Note: the PDK is modified. The flow below ran on IHP SG13G2 with a modified .lib file, in which the cells' delays, pin capacitances and power were randomly rescaled. The results are therefore not those of the original IHP SG13G2. The other PDK files (.lef, .gds, wire RC) are unchanged.

[src/rtl/alt_pattern_detector.sv]
// Serial detector for runs of RUN_LEN alternating bits, with optional overlap,
// start-bit qualification and a saturating match counter.
module alt_pattern_detector #(
    parameter int RUN_LEN = 4,
    parameter int CNT_W   = 8,
    localparam int RLW    = $clog2(RUN_LEN + 1)
) (
    input  logic             clk,
    input  logic             rst,
    input  logic             en,
    input  logic             a,
    input  logic             overlap,
    input  logic             start_chk,
    input  logic             start_val,
    input  logic             clr,
    output logic             y,
    output logic [RLW-1:0]   run_len,
    output logic [CNT_W-1:0] match_cnt
);

    typedef enum logic {IDLE, RUN} state_t;

    localparam logic [RLW-1:0] RL_MAX = RLW'(RUN_LEN);
    localparam logic [RLW:0]   RL_CMP = (RLW+1)'(RUN_LEN);

    state_t         state, state_nx;
    logic           last, last_nx;
    logic [RLW-1:0] run_len_nx;
    logic [RLW:0]   rl_inc;
    logic           accept;
    logic           hit;

    assign accept = !start_chk || (a == start_val);
    assign rl_inc = {1'b0, run_len} + (RLW+1)'(1);

    always_ff @(posedge clk or posedge rst) begin
        if (rst) begin
            state     <= IDLE;
            last      <= 1'b0;
            run_len   <= '0;
            y         <= 1'b0;
            match_cnt <= '0;
        end else begin
            state   <= state_nx;
            last    <= last_nx;
            run_len <= run_len_nx;
            y       <= hit;
            // clear wins over a coincident hit
            if (clr)
                match_cnt <= '0;
            else if (hit && match_cnt != '1)
                match_cnt <= match_cnt + CNT_W'(1);
        end
    end

    always_comb begin
        state_nx   = state;
        last_nx    = last;
        run_len_nx = run_len;
        hit        = 1'b0;
        if (en) begin
            case (state)
                IDLE: begin
                    if (accept) begin
                        state_nx   = RUN;
                        last_nx    = a;
                        run_len_nx = RLW'(1);
                    end else begin
                        run_len_nx = '0;
                    end
                end
                RUN: begin
                    if (a != last) begin
                        last_nx = a;
                        if (rl_inc < RL_CMP) begin
                            run_len_nx = rl_inc[RLW-1:0];
                        end else begin
                            hit = 1'b1;
                            // overlap keeps the run alive so each further alternation hits again
                            if (overlap) begin
                                run_len_nx = RL_MAX;
                            end else begin
                                state_nx   = IDLE;
                                run_len_nx = '0;
                            end
                        end
                    end else if (accept) begin
                        last_nx    = a;
                        run_len_nx = RLW'(1);
                    end else begin
                        state_nx   = IDLE;
                        run_len_nx = '0;
                    end
                end
                default: begin
                    state_nx   = IDLE;
                    run_len_nx = '0;
                end
            endcase
        end
    end

endmodule

[config.mk]
export PLATFORM = ihp-sg13g2
export DESIGN_NAME = alt_pattern_detector
export DESIGN_NICKNAME = d
export VERILOG_FILES = /design/src/rtl/alt_pattern_detector.sv
export SDC_FILE = /design/constraint.sdc
export NUM_CORES = 1
export LEC_CHECK = 0
export BUFFER_PORTS_ARGS = -buffer_cell sg13g2_buf_2
export CAP_MARGIN = 5
export CORE_AREA = 17 17 80 83
export DETAILED_ROUTE_END_ITERATION = 10
export DIE_AREA = 0 0 97 100
export LIB_FILES = /design/modified/sg13g2_stdcell_typ_1p20V_25C.lib
export SETUP_SLACK_MARGIN = 0.02
export SYNTH_ARGS = -nofsm -noshare
export SYNTH_HDL_FRONTEND = slang
export SYNTH_SLANG_ARGS = --single-unit
[constraint.sdc]
create_clock -name clk -period 2.95 [get_ports clk]
set_clock_uncertainty 0.05 [all_clocks]
set_input_delay 0.1475 -clock clk [delete_from_list [all_inputs] [get_ports clk]]
set_output_delay 0.1475 -clock clk [all_outputs]
set_load 0.01 [all_outputs]
[ihp-sg13g2_excerpts/config.mk]
# Excerpt of ihp-sg13g2/config.mk
# A value set with ?= is a default, which the design's own settings replace.
export DONT_USE_CELLS += \
sg13g2_lgcp_1 \
sg13g2_sighold \
sg13g2_slgcp_1 \
sg13g2_dfrbp_2
export IO_PLACER_V ?= Metal2
export IO_PLACER_H ?= Metal3
export MIN_ROUTING_LAYER    ?= Metal2
export MAX_ROUTING_LAYER    ?= Metal5
[ihp-sg13g2_excerpts/tech.lef]
# Excerpt of ihp-sg13g2/lef/sg13g2_tech.lef
LAYER Metal1
  TYPE ROUTING ;
  DIRECTION HORIZONTAL ;
  PITCH 0.42 ;
  WIDTH 0.16 ;
END Metal1
LAYER Metal2
  TYPE ROUTING ;
  DIRECTION VERTICAL ;
  PITCH 0.48 ;
  WIDTH 0.20 ;
END Metal2
LAYER Metal3
  TYPE ROUTING ;
  DIRECTION HORIZONTAL ;
  PITCH 0.42 ;
  WIDTH 0.20 ;
END Metal3
LAYER Metal4
  TYPE ROUTING ;
  DIRECTION VERTICAL ;
  PITCH 0.48 ;
  WIDTH 0.20 ;
END Metal4
LAYER Metal5
  TYPE ROUTING ;
  DIRECTION HORIZONTAL ;
  PITCH 0.42 ;
  WIDTH 0.20 ;
END Metal5
# Excerpt of ihp-sg13g2/lef/sg13g2_stdcell.lef
SITE CoreSite
  CLASS CORE ;
  SIZE 0.48 BY 3.78 ;
END CoreSite
[ihp-sg13g2_excerpts/setRC.tcl]
# Excerpt of ihp-sg13g2/setRC.tcl
# Resistance in kohm and capacitance in pF, per um of wire. Final timing uses extracted values instead.
set_layer_rc -layer Metal2 -resistance 2.53519E-03 -capacitance 1.69121E-04
set_layer_rc -layer Metal3 -resistance 1.54329E-03 -capacitance 1.82832E-04
set_layer_rc -layer Metal4 -resistance 6.31424E-04 -capacitance 1.66454E-04
set_layer_rc -layer Metal5 -resistance 6.84051E-04 -capacitance 8.57431E-05
set_wire_rc -signal -resistance 2.07259E-03 -capacitance 1.73072E-04
set_wire_rc -clock -resistance 2.48603E-03 -capacitance 1.44812E-04
[ihp-sg13g2_excerpts/modified/cells.lib]
/* modified .lib: these are not the original PDK's values */
/* Excerpt of the modified library that the flow read. It holds, for a selection of cell families,
   the type with the most instances after synthesis (run 1). Some cells of the worst setup path
   after layout (run 1) are included. Delay tables are given for some arcs of that path, cut to the
   rows and columns near its slews and loads. Of an arc's conditions, only those that set its delay
   on the path are kept. Further tables are examples, with their first few index points only. Other
   cells, attributes and tables are omitted. */
/* /design/modified/sg13g2_stdcell_typ_1p20V_25C.lib (modified) */
library (sg13g2_stdcell_typ_1p20V_25C) {
  delay_model : table_lookup;
  capacitive_load_unit (1,pf);
  leakage_power_unit : "1pW";
  time_unit : "1ns";
  voltage_unit : "1V";
  nom_voltage : 1.2;
  power_lut_template (POWER_7x7ds1) {
    variable_1 : input_transition_time;
    variable_2 : total_output_net_capacitance;
  }
  lu_table_template (TIMING_DELAY_7x7ds1) {
    variable_1 : input_net_transition;
    variable_2 : total_output_net_capacitance;
  }
  power_lut_template (passive_POWER_7x1ds1) {
    variable_1 : input_transition_time;
  }
  cell (sg13g2_a21oi_1) {
    area : 9.072;
    cell_leakage_power : 100.74;
    pin (Y) {
      direction : "output";
      function : "!((A1*A2)+B1)";
      timing () {
        related_pin : "A1";
        timing_sense : negative_unate;
        timing_type : combinational;
        cell_rise (TIMING_DELAY_7x7ds1) {
          index_1 ("0.0186, 0.0966");
          index_2 ("0.001, 0.0234, 0.039");
          values ( \
            "0.050663, 0.192999, 0.290235", \
            "0.0784596, 0.228055, 0.325749" \
          );
        }
      }
    }
    pin (A1) {
      direction : "input";
      capacitance : 0.00316462;
    }
    pin (A2) {
      direction : "input";
      capacitance : 0.00320196;
    }
    pin (B1) {
      direction : "input";
      capacitance : 0.0030222;
    }
  }
  cell (sg13g2_and3_1) {
    area : 12.7008;
    pin (X) {
      direction : "output";
      function : "(A*B*C)";
      timing () {
        related_pin : "B";
        timing_sense : positive_unate;
        timing_type : combinational;
        cell_rise (TIMING_DELAY_7x7ds1) {
          index_1 ("0.174, 0.3294");
          index_2 ("0.001, 0.0234");
          values ( \
            "0.176965, 0.267274", \
            "0.216371, 0.310291" \
          );
        }
      }
    }
    pin (A) {
      direction : "input";
      capacitance : 0.00220608;
    }
    pin (B) {
      direction : "input";
      capacitance : 0.00218754;
    }
    pin (C) {
      direction : "input";
      capacitance : 0.00219456;
    }
  }
  cell (sg13g2_and4_1) {
    area : 14.5152;
    cell_leakage_power : 138.237;
    pin (X) {
      direction : "output";
      function : "(A*B*C*D)";
    }
    pin (A) {
      direction : "input";
      capacitance : 0.0020617;
    }
    pin (B) {
      direction : "input";
      capacitance : 0.00217134;
    }
    pin (C) {
      direction : "input";
      capacitance : 0.00216734;
    }
    pin (D) {
      direction : "input";
      capacitance : 0.00217426;
    }
  }
  cell (sg13g2_buf_1) {
    area : 7.2576;
    cell_leakage_power : 125.761;
    pin (X) {
      direction : "output";
      function : "A";
      timing () {
        related_pin : "A";
        timing_sense : positive_unate;
        timing_type : combinational;
        cell_rise (TIMING_DELAY_7x7ds1) {
          index_1 ("0.0186, 0.0966");
          index_2 ("0.001, 0.0234");
          values ( \
            "0.0626231, 0.145297", \
            "0.104548, 0.188027" \
          );
        }
      }
    }
    pin (A) {
      direction : "input";
      capacitance : 0.00187861;
    }
  }
  cell (sg13g2_dfrbpq_1) {
    area : 48.9888;
    cell_leakage_power : 541.147;
    pin (Q) {
      direction : "output";
      function : "IQ";
      timing () {
        related_pin : "CLK";
        timing_sense : non_unate;
        timing_type : rising_edge;
        cell_rise (TIMING_DELAY_7x7ds1) {
          index_1 ("0.0186, 0.0966");
          index_2 ("0.001, 0.0234");
          values ( \
            "0.231342, 0.327903", \
            "0.286947, 0.384359" \
          );
        }
      }
    }
    pin (CLK) {
      direction : "input";
      capacitance : 0.00238192;
      internal_power () {
        rise_power (passive_POWER_7x1ds1) {
          index_1 ("0.0186, 0.0966");
          values ( \
            "0.00651761, 0.00628969" \
          );
        }
      }
    }
    pin (D) {
      direction : "input";
      capacitance : 0.00122087;
    }
    pin (RESET_B) {
      direction : "input";
      capacitance : 0.00437453;
    }
    ff (IQ,IQN) {
      clear : "RESET_B'";
      clocked_on : "CLK";
      next_state : "D";
    }
  }
  cell (sg13g2_inv_1) {
    area : 5.4432;
    cell_leakage_power : 51.6626;
    pin (Y) {
      direction : "output";
      function : "!(A)";
      timing () {
        related_pin : "A";
        timing_sense : negative_unate;
        timing_type : combinational;
        cell_rise (TIMING_DELAY_7x7ds1) {
          index_1 ("0.0186, 0.0966, 0.174");
          index_2 ("0.001, 0.0234");
          values ( \
            "0.0224155, 0.0925376", \
            "0.0434184, 0.138843", \
            "0.0539106, 0.175523" \
          );
        }
      }
    }
    pin (A) {
      direction : "input";
      capacitance : 0.00255203;
    }
  }
  cell (sg13g2_mux2_1) {
    area : 18.144;
    cell_leakage_power : 312.851;
    pin (X) {
      direction : "output";
      function : "(!S*A0)+(S*A1)";
      timing () {
        related_pin : "S";
        timing_sense : negative_unate;
        timing_type : combinational;
        when : "(A0 * !A1)";
        cell_fall (TIMING_DELAY_7x7ds1) {
          index_1 ("0.0186, 0.0966, 0.174");
          index_2 ("0.001, 0.0234");
          values ( \
            "0.191278, 0.282464", \
            "0.237349, 0.328436", \
            "0.266707, 0.357631" \
          );
        }
      }
      internal_power () {
        related_pin : "S";
        rise_power (POWER_7x7ds1) {
          index_1 ("0.0186, 0.0966");
          index_2 ("0.001, 0.0234, 0.039");
          values ( \
            "0.00916754, 0.00955194, 0.00957972", \
            "0.00907528, 0.0094402, 0.00949918" \
          );
        }
      }
    }
    pin (A0) {
      direction : "input";
      capacitance : 0.00286397;
    }
    pin (A1) {
      direction : "input";
      capacitance : 0.00297115;
    }
    pin (S) {
      direction : "input";
      capacitance : 0.00520182;
    }
  }
  cell (sg13g2_nand2_1) {
    area : 7.2576;
    cell_leakage_power : 111.306;
    pin (Y) {
      direction : "output";
      function : "!(A*B)";
    }
    pin (A) {
      direction : "input";
      capacitance : 0.00216445;
    }
    pin (B) {
      direction : "input";
      capacitance : 0.00223359;
    }
  }
  cell (sg13g2_nand4_1) {
    area : 10.8864;
    pin (Y) {
      direction : "output";
      function : "!(A*B*C*D)";
      timing () {
        related_pin : "B";
        timing_sense : negative_unate;
        timing_type : combinational;
        cell_fall (TIMING_DELAY_7x7ds1) {
          index_1 ("0.0186, 0.0966, 0.174, 0.3294");
          index_2 ("0.001, 0.0234");
          values ( \
            "0.126777, 0.443572", \
            "0.172846, 0.50058", \
            "0.205654, 0.554639", \
            "0.253059, 0.652954" \
          );
        }
      }
    }
    pin (A) {
      direction : "input";
      capacitance : 0.00215327;
    }
    pin (B) {
      direction : "input";
      capacitance : 0.00225775;
    }
    pin (C) {
      direction : "input";
      capacitance : 0.0022718;
    }
    pin (D) {
      direction : "input";
      capacitance : 0.00224951;
    }
  }
  cell (sg13g2_nor2_1) {
    area : 7.2576;
    cell_leakage_power : 113.605;
    pin (Y) {
      direction : "output";
      function : "!(A+B)";
      internal_power () {
        related_pin : "B";
        rise_power (POWER_7x7ds1) {
          index_1 ("0.0186, 0.0966");
          index_2 ("0.001, 0.0234");
          values ( \
            "0.0019538, 0.00231924", \
            "0.00188083, 0.00209769" \
          );
        }
      }
    }
    pin (A) {
      direction : "input";
      capacitance : 0.00288865;
    }
    pin (B) {
      direction : "input";
      capacitance : 0.00277311;
    }
  }
  cell (sg13g2_nor4_2) {
    area : 21.7728;
    pin (Y) {
      direction : "output";
      function : "!(A+B+C+D)";
      timing () {
        related_pin : "C";
        timing_sense : negative_unate;
        timing_type : combinational;
        cell_rise (TIMING_DELAY_7x7ds1) {
          index_1 ("0.0966, 0.174, 0.3294");
          index_2 ("0.001, 0.0468");
          values ( \
            "0.157776, 0.537902", \
            "0.17958, 0.571176", \
            "0.210853, 0.638599" \
          );
        }
      }
    }
    pin (A) {
      direction : "input";
      capacitance : 0.00547094;
    }
    pin (B) {
      direction : "input";
      capacitance : 0.0054313;
    }
    pin (C) {
      direction : "input";
      capacitance : 0.00538846;
    }
    pin (D) {
      direction : "input";
      capacitance : 0.00525727;
    }
  }
  cell (sg13g2_o21ai_1) {
    area : 9.072;
    cell_leakage_power : 117.775;
    pin (Y) {
      direction : "output";
      function : "!((A1+A2)*B1)";
      timing () {
        related_pin : "A1";
        timing_sense : negative_unate;
        timing_type : combinational;
        cell_rise (TIMING_DELAY_7x7ds1) {
          index_1 ("0.0186, 0.0966, 0.174");
          index_2 ("0.001, 0.0234");
          values ( \
            "0.115636, 0.386875", \
            "0.164953, 0.442935", \
            "0.197019, 0.490913" \
          );
        }
      }
    }
    pin (A1) {
      direction : "input";
      capacitance : 0.00273096;
    }
    pin (A2) {
      direction : "input";
      capacitance : 0.00270589;
    }
    pin (B1) {
      direction : "input";
      capacitance : 0.0025998;
    }
  }
  cell (sg13g2_or3_1) {
    area : 12.7008;
    cell_leakage_power : 90.223;
    pin (X) {
      direction : "output";
      function : "(A+B+C)";
      timing () {
        related_pin : "A";
        timing_sense : positive_unate;
        timing_type : combinational;
        cell_rise (TIMING_DELAY_7x7ds1) {
          index_1 ("0.0186, 0.0966");
          index_2 ("0.001, 0.0234, 0.039");
          values ( \
            "0.0832778, 0.170534, 0.22692", \
            "0.13602, 0.223785, 0.28012" \
          );
        }
      }
    }
    pin (A) {
      direction : "input";
      capacitance : 0.00207538;
    }
    pin (B) {
      direction : "input";
      capacitance : 0.0020221;
    }
    pin (C) {
      direction : "input";
      capacitance : 0.00192246;
    }
  }
  cell (sg13g2_xnor2_1) {
    area : 14.5152;
    cell_leakage_power : 280.464;
    pin (Y) {
      direction : "output";
      function : "!(A^B)";
      timing () {
        related_pin : "A";
        timing_sense : non_unate;
        timing_type : combinational;
        cell_rise (TIMING_DELAY_7x7ds1) {
          index_1 ("0.0186, 0.0966, 0.174");
          index_2 ("0.001, 0.0234");
          values ( \
            "0.104984, 0.359781", \
            "0.15814, 0.421865", \
            "0.191161, 0.475488" \
          );
        }
      }
    }
    pin (A) {
      direction : "input";
      capacitance : 0.0059591;
    }
    pin (B) {
      direction : "input";
      capacitance : 0.00539361;
    }
  }
}
(results with the modified .lib)
== Yosys cells after proc, flatten, opt, wreduce, memory -nomap -nowiden ==
Cells that the tools add are included.
Word-level totals
  bits of input ports: 8
  flip-flop bits (word level): 14
  word-level logic and storage cells: 35
Operators by class
  equal/unequal tests: 3
  muxes and demuxes: 19
  bitwise operators: 1
  $add $sub $neg: 2
  order comparisons: 1
  reductions and logical operators: 4
Operators with widths (count)
  2-to-1 mux 8 bit: 2
  2-to-1 mux 1 bit: 11
  2-to-1 mux 3 bit: 3
  adder 8 x 1 -> 8 bit (second input constant): 1
  inequality test 8 bit (second input constant): 1
  one-hot mux 3 bit (2 select lines): 1
  adder 3 x 1 -> 4 bit (second input constant): 1
  < comparator 4 x 3 -> 1 bit (second input constant): 1
  one-hot mux 1 bit (2 select lines): 2
  nonzero test 2 bit: 1
  == test 1 bit: 1
  logical AND 1 bit: 1
  logical NOT 1 bit: 1
  logical OR 1 bit: 1
  inequality test 1 bit: 1
  inverter 1 bit: 1

== Longest topological paths before layout ==
Gate-level depths: netlist (run 1).
  word-level depth: 9
  depth in mapped cells: 5
  depth with buffers taken out: 5

== Worst setup path before layout (run 1) ==
OpenSTA, ideal clock, no wires.
  path kind: register to register
  start point: reg match_cnt[3]
  end point: reg match_cnt[5]
  period minus slack after synthesis: 1.571 ns
  data required time: 2.713 ns
  cell stages (with the launch flop): 5
  data arrival time: 1.335 ns
  buffers on the path: 0
  path slack: 1.379 ns
  cells stage by stage: dfrbpq_1 > nand4_1 > nor4_2 > and3_1 > mux2_1
On the way
  longest elaborated chain between the ends: 3
  elaborated cells between the ends (all ways): 6
  classes of those cells: 1 x add/sub; 1 x eq/ne; 2 x mux; 2 x reduce/logical
RTL lines
  from (decl): RTL line 18  | output logic [CNT_W-1:0] match_cnt
  from (signal assigned): RTL line 52  | match_cnt <= match_cnt + CNT_W'(1);
  adder 8 x 1 -> 8 bit or inequality test 8 bit (tied branches): RTL line 52, 51
  2-to-1 mux 8 bit or logical AND 1 bit (tied branches): RTL line 51  | else if (hit && match_cnt != '1)
  2-to-1 mux 8 bit or nonzero test 2 bit (tied branches)
Several ways; a longest one is shown, not always the timed one. The select of a mux whose other input is x is not followed.
A chain may end at the register's enable or synchronous reset.

== Final worst setup path (run 1) ==
  start point: reg match_cnt[1]
  end point: reg match_cnt[5]
Same word-level chain as after synthesis.

== Use of the excerpt's cells after synthesis (run 1) ==
Instances and area
  dfrbpq_1: count 14, total area 685.8 um2
  nor2_1: count 9, total area 65.3 um2
  inv_1: count 9, total area 49.0 um2
  mux2_1: count 8, total area 145.2 um2
  a21oi_1: count 4, total area 36.3 um2
  nand2_1: count 4, total area 29.0 um2
  nand4_1: count 3, total area 32.7 um2
  nor4_2: count 2, total area 43.5 um2
  and4_1: count 1, total area 14.5 um2
  xnor2_1: count 1, total area 14.5 um2
  and3_1: count 1, total area 12.7 um2
  or3_1: count 1, total area 12.7 um2
  o21ai_1: count 1, total area 9.1 um2
  buf_1: count 1, total area 7.3 um2
  types not in the excerpt (11): count 16, total area 170.5 um2
  total: count 75, total area 1328.1 um2

== Worst setup path after layout (run 1), arc by arc ==
Loads are pin plus wire capacitance. Wire resistance can move a delay away from a plain table lookup.
Start of the path
  path kind: register to register
  clock arrival at the launching flip-flop: 0.2138 ns
Arcs
  dfrbpq_1: timing arc CLK -> Q, edges rise -> rise, wire delay to the input 0.0000 ns, input slew 0.0890 ns, fanout 5, output load 0.0184 pF, arc delay 0.3570 ns
  nand4_1: timing arc B -> Y, edges rise -> fall, wire delay to the input 0.0001 ns, input slew 0.1219 ns, fanout 2, output load 0.0110 pF, arc delay 0.3337 ns
  nor4_2: timing arc C -> Y, edges fall -> rise, wire delay to the input 0.0002 ns, input slew 0.2823 ns, fanout 5, output load 0.0170 pF, arc delay 0.3464 ns
  and3_1: timing arc B -> X, edges rise -> rise, wire delay to the input 0.0001 ns, input slew 0.2974 ns, fanout 2, output load 0.0102 pF, arc delay 0.2465 ns
  mux2_1: timing arc S -> X, edges rise -> fall, wire delay to the input 0.0000 ns, input slew 0.0727 ns, fanout 1, output load 0.0020 pF, arc delay 0.2271 ns
End of the path
  data arrival time: 1.7249 ns
  data required time: 2.9540 ns
  path slack: 1.2291 ns

(results with the modified .lib)
==> results of run 1 <==
-- how the worst max path moves through the flow --
| stage | startpoint | endpoint | slack [ps] | cells past startpoint |
|---|---|---|---|---|
| 3_3_place_gp | match_cnt[3] | match_cnt[5] | 1250 | 4 |
| 3_5_place_dp | match_cnt[1] | match_cnt[5] | 1240 | 4 |
| 2_1_floorplan | match_cnt[3] | match_cnt[5] | 1380 | 4 |
| 4_1_cts | match_cnt[2] | match_cnt[5] | 1210 | 4 |
| 5_1_grt | match_cnt[2] | match_cnt[6] | 1020 | 4 |
| 6_report | match_cnt[1] | match_cnt[5] | 1230 | 4 |
-- worst max-delay path: stages (launching register included) --
cell,delay [ps]
sg13g2_dfrbpq_1,360
sg13g2_nand4_1,330
sg13g2_nor4_2,350
sg13g2_and3_1,250
sg13g2_mux2_1,230
-- cell usage after synthesis, drive strengths merged --
cell type and instances:
a21o 1, a21oi 4, a221oi 1, a22oi 1, and3 1, and4 1
buf 1, dfrbpq 14, inv 9, mux2 8, nand2 4, nand2b 1
nand3 1, nand4 3, nor2 9, nor2b 3, nor3 5, nor4 3
o21ai 1, or2 1, or3 1, xnor2 1, xor2 1
-- cell families after synthesis --
logic type / after synthesis
AND/OR/NAND/NOR: 33
flip-flops: 14
buffers and inverters: 10
AO/OA/AOI/OAI: 8
multiplexers: 8
XOR/XNOR: 2
-- sequential cells by signal, summed over array words and instances, names as in the netlist --
signal	count
last	1
y	1
state	1
match_cnt	8
run_len	3
-- per-layer routing --
layer | vias up | routed length (um)
Metal2 | 263 | 1270
Metal1 | 319 | -
Metal5 | - | 0
Metal4 | 0 | 0
Metal3 | 0 | 1040
-- cell type report --
cell class / instances / share of cell area, %
clock buffers: 3 / 1.76
inverters: 9 / 3.18
multi-input cells: 51 / 38.0
flip-flops and latches: 14 / 44.5
repair buffers: 22 / 12.6
-- per-stage QoR --
stage | std cells | cell area, um^2 | power, mW | utilization, %
after detailed placement | 96 | 1520 | 0.227 | 40.1
after floorplan | 75 | 1330 | 0.208 | -
after CTS | 99 | 1540 | 0.270 | 40.9
after global placement | 96 | 1520 | 0.225 | 40.1
after global routing | 99 | 1540 | 0.284 | 40.9
final | 99 | 1540 | 0.267 | 40.9
-- power breakdown --
group,internal [mW],total [mW],switching [mW]
Sequential,0.162,0.173,0.0109
Combinational,0.0221,0.0500,0.0279
Clock,0.0114,0.0445,0.0330
==> results.json, run 1 <==
{
  "min_period_ps": 1720,
  "rsz0062_at_grt": "no",
  "timing.hold.worst.class": "in -> reg",
  "first_pass_grt_wire_length_um": 3890,
  "synthesis.area_um2": 1330,
  "synth_comb_area_leader": "simple AND/OR/NAND/NOR gates",
  "cts_resized": 0,
  "max_fanout_violation_count": 0,
  "cts_setup_buffers": 0,
  "detailedRoute.firstPassIterationCount": 4,
  "synth_top_cell_by_area": "sg13g2_dfrbpq_1",
  "total_of_buffers_placed_on_input_and_output_ports": 19,
  "count_of_yosys_warnings_during_synthesis": 1,
  "h_tree_level_count": 1,
  "gp_congestion": 0.459,
  "synthesized_area_fraction_occupied_by_xor_and_xnor_cells_pct": 2.19,
  "die_width_um": 97,
  "number_of_fill_cells": 236,
  "fp-row-count": 16,
  "synth.net_count": 83,
  "worstMarginPinSlew_ps": 301,
  "powerDensity_nw_per_um2": 173,
  "worstHoldPathCells": 2,
  "post_synth_mux_area_share_pct": 10.9,
  "synthesis.area_per_instance_um2": 17.7,
  "multiInputGateArea_um2": 586,
  "most_common_library_cell_in_the_layout_ignoring_fill_and_taps": "sg13g2_buf_2",
  "grtUsageTotal_pct": 3.81,
  "core_region_area_um2": 3770,
  "post_cts_hold_buffer_count": 0,
  "reg2reg_setup_slack_ps": 1230,
  "clk_pin_slew_ps": 90,
  "synth_compound_area_share_pct": 6.28,
  "insertion_delay_ps": 210,
  "area.growth.synth_to_final_pct": 16.1,
  "wl_um": 2320,
  "worst_slack_ps": 1230,
  "cts.sinks": 14,
  "grt_start_max_net_pins": 8,
  "synth.area.top_cells": "sg13g2_dfrbpq_1 (52%), sg13g2_mux2_1 (11%), sg13g2_nor2_1 (4.9%), sg13g2_inv_1 (3.7%), sg13g2_nor4_2 (3.3%)",
  "number_of_vias_after_detailed_routing": 582,
  "critical_path_required_ps": 2950,
  "post_synth_num_cell_types": 25,
  "drive_gt1_share_pct": 25.3,
  "hold_path.startpoint": "clr",
  "setup_viol": 0,
  "timing.rr.start": "match_cnt[1]",
  "static-leakage-power_nw": 170,
  "setup.worst_path.end_class": "flop",
  "setup-tns-final_ps": 0,
  "share_of_the_synthesized_area_in_the_top_cell_type_pct": 51.6,
  "groute.layer.metal4.usage_pct": 0,
  "remaining_global_route_overflow": 0,
  "worst-path-max-fanout": 5,
  "netlist_instances": 75,
  "critical_path_arrival_ps": 1720,
  "synth-seq-area-share_pct": 51.6,
  "register_area_um2": 686,
  "fp.dieH_um": 100,
  "grt_pass1_vias": 623,
  "drt.antenna.violating_nets": 0,
  "start_kind": "flop",
  "vdd_drop_max_uv": 1200,
  "ys_seq_elements": 14,
  "die_footprint_um2": 9700,
  "metal2_usage_pct": 9.80,
  "timing.hold.ws_ps": 68.7,
  "final.period_utilization_pct": 58.3,
  "max_cap_violations": 0,
  "top_usage_layer": "Metal2",
  "detailed_place_hpwl_um": 1910,
  "grt_use_metal3_pct": 6.00,
  "drc": 0,
  "ff2ff_path_depth": 4,
  "post_drt_wl_per_cell_um": 23.4,
  "most-common-layout-cells": "sg13g2_buf_2 (22), sg13g2_dfrbpq_1 (14), sg13g2_inv_1 (9), sg13g2_nor2_1 (9), sg13g2_mux2_1 (8)",
  "fin_nets": 109,
  "floorplan.tapcells": 0,
  "clock_tree.buffer_depth": 2,
  "via_per_instance_ratio": 5.88,
  "grt_antenna_before_repair": 0,
  "hold-path-endpoint": "match_cnt[7]",
  "dpl_worst_slack_ps": 1240,
  "maxSlewHeadroom_pct": 88.0,
  "timing.final.hold_violations": 0,
  "drtIter0Drc": 18,
  "outcome": "completed",
  "max_freq_mhz": 581,
  "tritoncts.num_buffers": 3,
  "n_antenna_cell": 0,
  "r2r_end": "match_cnt[5]",
  "boundaryPins": 20,
  "timing_worst_setup_path_type": "reg -> reg",
  "initial_core_util_pct": 35.2,
  "cts_tree": "built",
  "maxSlewViolCount": 0,
  "clock_root_buffer": "sg13g2_buf_2",
  "synth-simple-area-share_pct": 24.7
}
No activity file was read; power rests on OpenSTA's default activity.
==> run 2, diff against run 1 <==
Settings changed: ABC_AREA from default to 1.
Clock period 2.95 ns to 1.6 ns, I/O delays scaled along.
(results with the modified .lib)
==> results.json, run 2 <==
{
  "count_of_yosys_warnings_during_synthesis": 1,
  "max_freq_mhz": 614,
  "cts_tree": "built",
  "metal3_wirelength_from_detailed_routing_um": 1250,
  "layout.core_utilization_pct": 45.4,
  "critical_path_required_ps": 1590,
  "setup_viol": 1,
  "total_of_buffers_placed_on_input_and_output_ports": 19,
  "timing_worst_setup_path_type": "reg -> reg",
  "floorplan.tapcells": 0,
  "outcome": "finished with violations",
  "drc": 0,
  "final.period_utilization_pct": 102,
  "fin_nets": 140,
  "synth_top_cell_by_area": "sg13g2_dfrbpq_1",
  "grt_pass1_vias": 731,
  "number_of_fill_cells": 241,
  "fin_area_um2": 1710,
  "clk_pin_slew_ps": 100,
  "worstHoldPathCells": 3,
  "min_period_ps": 1630,
  "number_of_vias_after_detailed_routing": 722,
  "yosysMostFrequentCell": "sg13g2_inv_1",
  "vdd_drop_max_uv": 2330,
  "first_pass_grt_wire_length_um": 4300,
  "slowest_stage": "sg13g2_dfrbpq_2",
  "drt.antenna.violating_nets": 0,
  "boundaryPins": 20,
  "fp-row-count": 16,
  "timing.rr.start": "match_cnt[1]",
  "worstMarginPinSlew_ps": 217,
  "r2r_end": "match_cnt[6]",
  "synthesis.area_per_instance_um2": 14.7,
  "synth.area.top_cells": "sg13g2_dfrbpq_1 (51%), sg13g2_a21oi_1 (11%), sg13g2_inv_1 (8.0%), sg13g2_nor2_1 (8.0%), sg13g2_nor3_2 (6.0%)",
  "hold_path.startpoint": "a",
  "yosys_most_used_dff": "sg13g2_dfrbpq_1",
  "maxSlewViolCount": 0,
  "max_cap_violations": 0,
  "detailedRoute.firstPassIterationCount": 4,
  "synthesis.area_um2": 1360,
  "insertion_delay_ps": 220,
  "gp_congestion": 0.460,
  "post_cts_hold_buffer_count": 0,
  "netlist_instances": 92,
  "hold-path-endpoint": "last",
  "wirelength_metal2_um": 1210,
  "reg2reg_setup_slack_ps": -30,
  "clock_root_buffer": "sg13g2_buf_2",
  "drtIter0Drc": 56,
  "grtUsageTotal_pct": 4.08,
  "die_width_um": 97,
  "top_register": "match_cnt",
  "peak_per_stage_delay_on_the_critical_path_ps": 320,
  "share_of_the_synthesized_area_in_the_top_cell_type_pct": 50.6,
  "core_region_area_um2": 3770,
  "tritoncts.num_buffers": 3,
  "max_reg_flops": 8,
  "detailed_place_hpwl_um": 2060,
  "post_drt_wl_per_cell_um": 19.3,
  "wl_metal4_um": 52,
  "grt_antenna_before_repair": 0,
  "ys_seq_elements": 14,
  "maxSlewHeadroom_pct": 91.4,
  "crit_path_cell_trace": "nand2_2 > nor3_2 > nand2_2 > nor3_2 > a21oi_2 > buf_2 > buf_8 > nor2_2 > inv_1 > a21oi_1",
  "wl_um": 2510,
  "fp.dieH_um": 100,
  "reg_top3": "match_cnt x8, run_len x3",
  "static-leakage-power_nw": 157,
  "grt_start_max_net_pins": 8,
  "synth.net_count": 100,
  "drive_gt1_share_pct": 31.5,
  "start_kind": "flop",
  "cts.sinks": 14,
  "n_antenna_cell": 0,
  "setup-tns-final_ps": -29.7,
  "max_fanout_violation_count": 0,
  "powerDensity_nw_per_um2": 265,
  "placed_cell_area_um2": 1630,
  "netlist_top_cells_count": "sg13g2_inv_1 (20), sg13g2_a21oi_1 (17), sg13g2_nor2_1 (15), sg13g2_dfrbpq_1 (14), sg13g2_nor3_2 (5)",
  "post_synth_num_cell_types": 18,
  "worst-path-max-fanout": 5,
  "worst_slack_ps": -29.7,
  "setup.worst_path.end_class": "flop",
  "die_footprint_um2": 9700,
  "timing.hold.worst.class": "in -> reg",
  "via_per_instance_ratio": 5.55,
  "most_common_library_cell_in_the_layout_ignoring_fill_and_taps": "sg13g2_buf_2",
  "ff2ff_path_depth": 10,
  "initial_core_util_pct": 35.9,
  "h_tree_level_count": 1,
  "area.growth.synth_to_final_pct": 26.4,
  "synth-seq-area-share_pct": 50.6,
  "clock_tree.buffer_depth": 2,
  "critical_path_arrival_ps": 1620,
  "timing.final.hold_violations": 0,
  "remaining_global_route_overflow": 0,
  "most-common-layout-cells": "sg13g2_buf_2 (25), sg13g2_inv_1 (19), sg13g2_a21oi_1 (17)",
  "failed_checks": "setup timing",
  "dpl_worst_slack_ps": -9.64,
  "rsz0062_at_grt": "yes"
}
## run 2: worst max path at each step
stage                 startpoint            to  slack (ps)
floorplan           match_cnt[1]  match_cnt[4]         -10
global placement    match_cnt[1]  match_cnt[5]          -7
detailed placement  match_cnt[1]  match_cnt[4]         -10
CTS                 match_cnt[1]  match_cnt[4]          10
global route        match_cnt[1]  match_cnt[6]        -160
finish              match_cnt[1]  match_cnt[6]         -30
## run 2: metrics by stage
step	cells	hold slack [ps]	power (mW)
3_3_place_gp	124	275	0.370
5_1_grt	130	33.5	0.482
4_1_cts	129	31.0	0.454
3_5_place_dp	124	279	0.373
6_report	130	32.9	0.453
2_1_floorplan	92	156	0.344
## run 2: final cells by class
type                    instances  area (um^2)  share of cell area (%)
clock buffers                   3         27.2                    1.59
inverters                      21          122                    7.10
repair buffers                 36          318                    18.5
flip-flops and latches         14          689                    40.3
multi-input cells              56          557                    32.5
## run 2: repair_timing
item,4_1_cts,5_1_grt
setup buffers,2,1
resized for setup,0,7
pin swaps,1,0
setup endpoints to repair,5,6
## run 2: cells by family (layout without fill, tap and decap cells)
group / Yosys count / in the layout / synth area share [%]
and+or+nand+nor: 31 / 31 / 22.1
buffers and inverters: 22 / 60 / 9.37
AOI/OAI and AO/OA: 24 / 24 / 16.9
xor gates and xnor gates: 1 / 1 / 1.07
DFF: 14 / 14 / 50.6
## run 2: worst max-delay path, delay by kind of cell (launching register included)
| kind | cells | cell delay [ps] |
|---|---|---|
| AO/OA/AOI/OAI | 2 | 190 |
| buffers and inverters | 3 | 280 |
| AND/OR/NAND/NOR | 5 | 610 |
| flip-flops | 1 | 320 |
## run 2: report_power, final
| group | switching [mW] | internal (mW) |
|---|---|---|
| logic | 0.0460 | 0.0238 |
| registers | 0.00884 | 0.290 |
| clock network | 0.0636 | 0.0211 |
| total | 0.118 | 0.335 |
## run 2: layer usage
layer | share of wire [%] | GRT usage (%)
Metal3 | 50 | 6.80
Metal2 | 48 | 9.96
Metal5 | 0 | 0
Metal4 | 2.1 | 0
==> run 3, diff against run 2 <==
Settings changed: ABC_AREA 1 to 0.
(results with the modified .lib)
==> results.json, run 3 (synthesis gave the netlist of run 1 again) <==
{
  "outcome": "completed",
  "worstMarginPinSlew_ps": 303,
  "first_pass_grt_wire_length_um": 3950,
  "fp-row-count": 16,
  "detailedRoute.firstPassIterationCount": 4,
  "hold-path-endpoint": "run_len[2]",
  "worstHoldPathCells": 3,
  "layout.core_utilization_pct": 44.5,
  "wl_um": 2380,
  "die_footprint_um2": 9700,
  "peak_per_stage_delay_on_the_critical_path_ps": 310,
  "worst-path-max-fanout": 4,
  "max_cap_violations": 0,
  "drive_gt1_share_pct": 26.3,
  "multiInputGateArea_um2": 602,
  "top_usage_layer": "Metal2",
  "final.period_utilization_pct": 99.9,
  "core_region_area_um2": 3770,
  "start_kind": "flop",
  "cts_tree": "built",
  "timing.hold.ws_ps": 66.0,
  "timing_worst_setup_path_type": "reg -> reg",
  "clk_pin_slew_ps": 80,
  "top_register": "match_cnt",
  "number_of_vias_after_detailed_routing": 626,
  "maxSlewHeadroom_pct": 87.9,
  "rsz0062_at_grt": "yes",
  "setup.worst_path.end_class": "flop",
  "max_reg_flops": 8,
  "grtUsageTotal_pct": 3.82,
  "number_of_fill_cells": 239,
  "grt_start_max_net_pins": 9,
  "static-leakage-power_nw": 159,
  "critical_path_required_ps": 1590,
  "detailed_place_hpwl_um": 1960,
  "cts.sinks": 14,
  "powerDensity_nw_per_um2": 298,
  "register_area_um2": 688,
  "slowest_stage": "sg13g2_dfrbpq_1",
  "cpLargestDelayFamily": "simple AND/OR/NAND/NOR gates",
  "die_width_um": 97,
  "maxSlewViolCount": 0,
  "max_fanout_violation_count": 0,
  "area.growth.synth_to_final_pct": 26.5,
  "hold_path.startpoint": "overlap",
  "timing.hold.worst.class": "in -> reg",
  "max_freq_mhz": 626,
  "most_common_library_cell_in_the_layout_ignoring_fill_and_taps": "sg13g2_buf_2",
  "ff2ff_path_depth": 4,
  "groute.layer.metal4.usage_pct": 0,
  "n_antenna_cell": 0,
  "min_period_ps": 1600,
  "reg2reg_setup_slack_ps": 2,
  "timing.rr.start": "last",
  "grt_use_metal3_pct": 6.38,
  "timing.final.hold_violations": 0,
  "initial_core_util_pct": 35.2,
  "r2r_end": "match_cnt[3]",
  "vdd_drop_max_uv": 2400,
  "fp.dieH_um": 100,
  "floorplan.tapcells": 0,
  "setup-tns-final_ps": 0,
  "gp_congestion": 0.456,
  "drt.antenna.violating_nets": 0,
  "grt_antenna_before_repair": 0,
  "post_drt_wl_per_cell_um": 20.9,
  "setup_viol": 0,
  "total_of_buffers_placed_on_input_and_output_ports": 19,
  "clock_root_buffer": "sg13g2_buf_2",
  "boundaryPins": 20,
  "h_tree_level_count": 1,
  "clock_tree.buffer_depth": 2,
  "tritoncts.num_buffers": 3,
  "drtIter0Drc": 36,
  "grt_pass1_vias": 662,
  "via_per_instance_ratio": 5.49,
  "reg_top3": "match_cnt x8, run_len x3",
  "critical_path_arrival_ps": 1590,
  "drc": 0,
  "path_buf_inv": 0,
  "fin_nets": 124,
  "most-common-layout-cells": "sg13g2_buf_2 (23), sg13g2_buf_1 (16), sg13g2_dfrbpq_1 (13)",
  "crit_path_cell_trace": "xnor2_1 > or3_1 > nor4_2 > mux2_1",
  "metal2_usage_pct": 9.32,
  "insertion_delay_ps": 210,
  "remaining_global_route_overflow": 0
}
==> run 3: changes by cell type in the layout (fill, tap and decap cells not counted), moves of 4 or more <==
cell,before,now
sg13g2_mux2_1,0,8
sg13g2_nor2_1,13,8
sg13g2_inv_1,19,9
sg13g2_a21oi_1,17,4
sg13g2_nor3_2,6,2
==> run 3: cell type report <==
class / instances / share of cell area [%]
multi-input combinational: 51 / 35.9
sequential: 14 / 40.9
clock buffer: 3 / 1.62
inverter: 9 / 2.92
timing repair buffer: 37 / 18.7
==> run 3: worst max path at each step <==
stage               cells after the start    startpoint           end  slack (ps)
floorplan                               4  match_cnt[3]  match_cnt[5]          30
global placement                        5  match_cnt[3]  match_cnt[5]          50
detailed placement                      4          last  match_cnt[3]          20
CTS                                     4          last  match_cnt[3]          20
global route                            4          last  match_cnt[6]         -60
finish                                  4          last  match_cnt[3]           2
==> run 3: stage by stage <==
step | setup slack [ps] | instances | instance area [um^2] | power, mW
final | 1.64 | 114 | 1680 | 0.501
after global routing | -57.2 | 114 | 1680 | 0.531
after CTS | 22.2 | 111 | 1640 | 0.500
after detailed placement | 16.9 | 106 | 1590 | 0.424
after global placement | 53.7 | 106 | 1590 | 0.421
after floorplan | 28.7 | 75 | 1330 | 0.383
==> run 3: power breakdown <==
| part | internal, mW | switching [mW] |
|---|---|---|
| combinational | 0.0470 | 0.0641 |
| clock | 0.0210 | 0.0570 |
| sequential | 0.299 | 0.0126 |
==> run 3: repair_timing <==
item	4_1_cts	5_1_grt
hold buffers	1	0
setup buffers	1	3
gates resized for setup	0	5
endpoints found under the hold margin	1	0
cloned	0	0
pin swaps	2	8
setup endpoints to repair	4	10
==> run 3: worst min-delay path, cell delays in order <==
cell	delay, ps
sg13g2_buf_2	80
sg13g2_a22oi_1	80
sg13g2_inv_1	40
==> run 3: metal layers <==
| layer | vias up | wire length (um) |
|---|---|---|
| Metal1 | 349 | - |
| Metal2 | 273 | 1270 |
| Metal3 | 4 | 1100 |
| Metal4 | 0 | 7 |
| Metal5 | - | 0 |
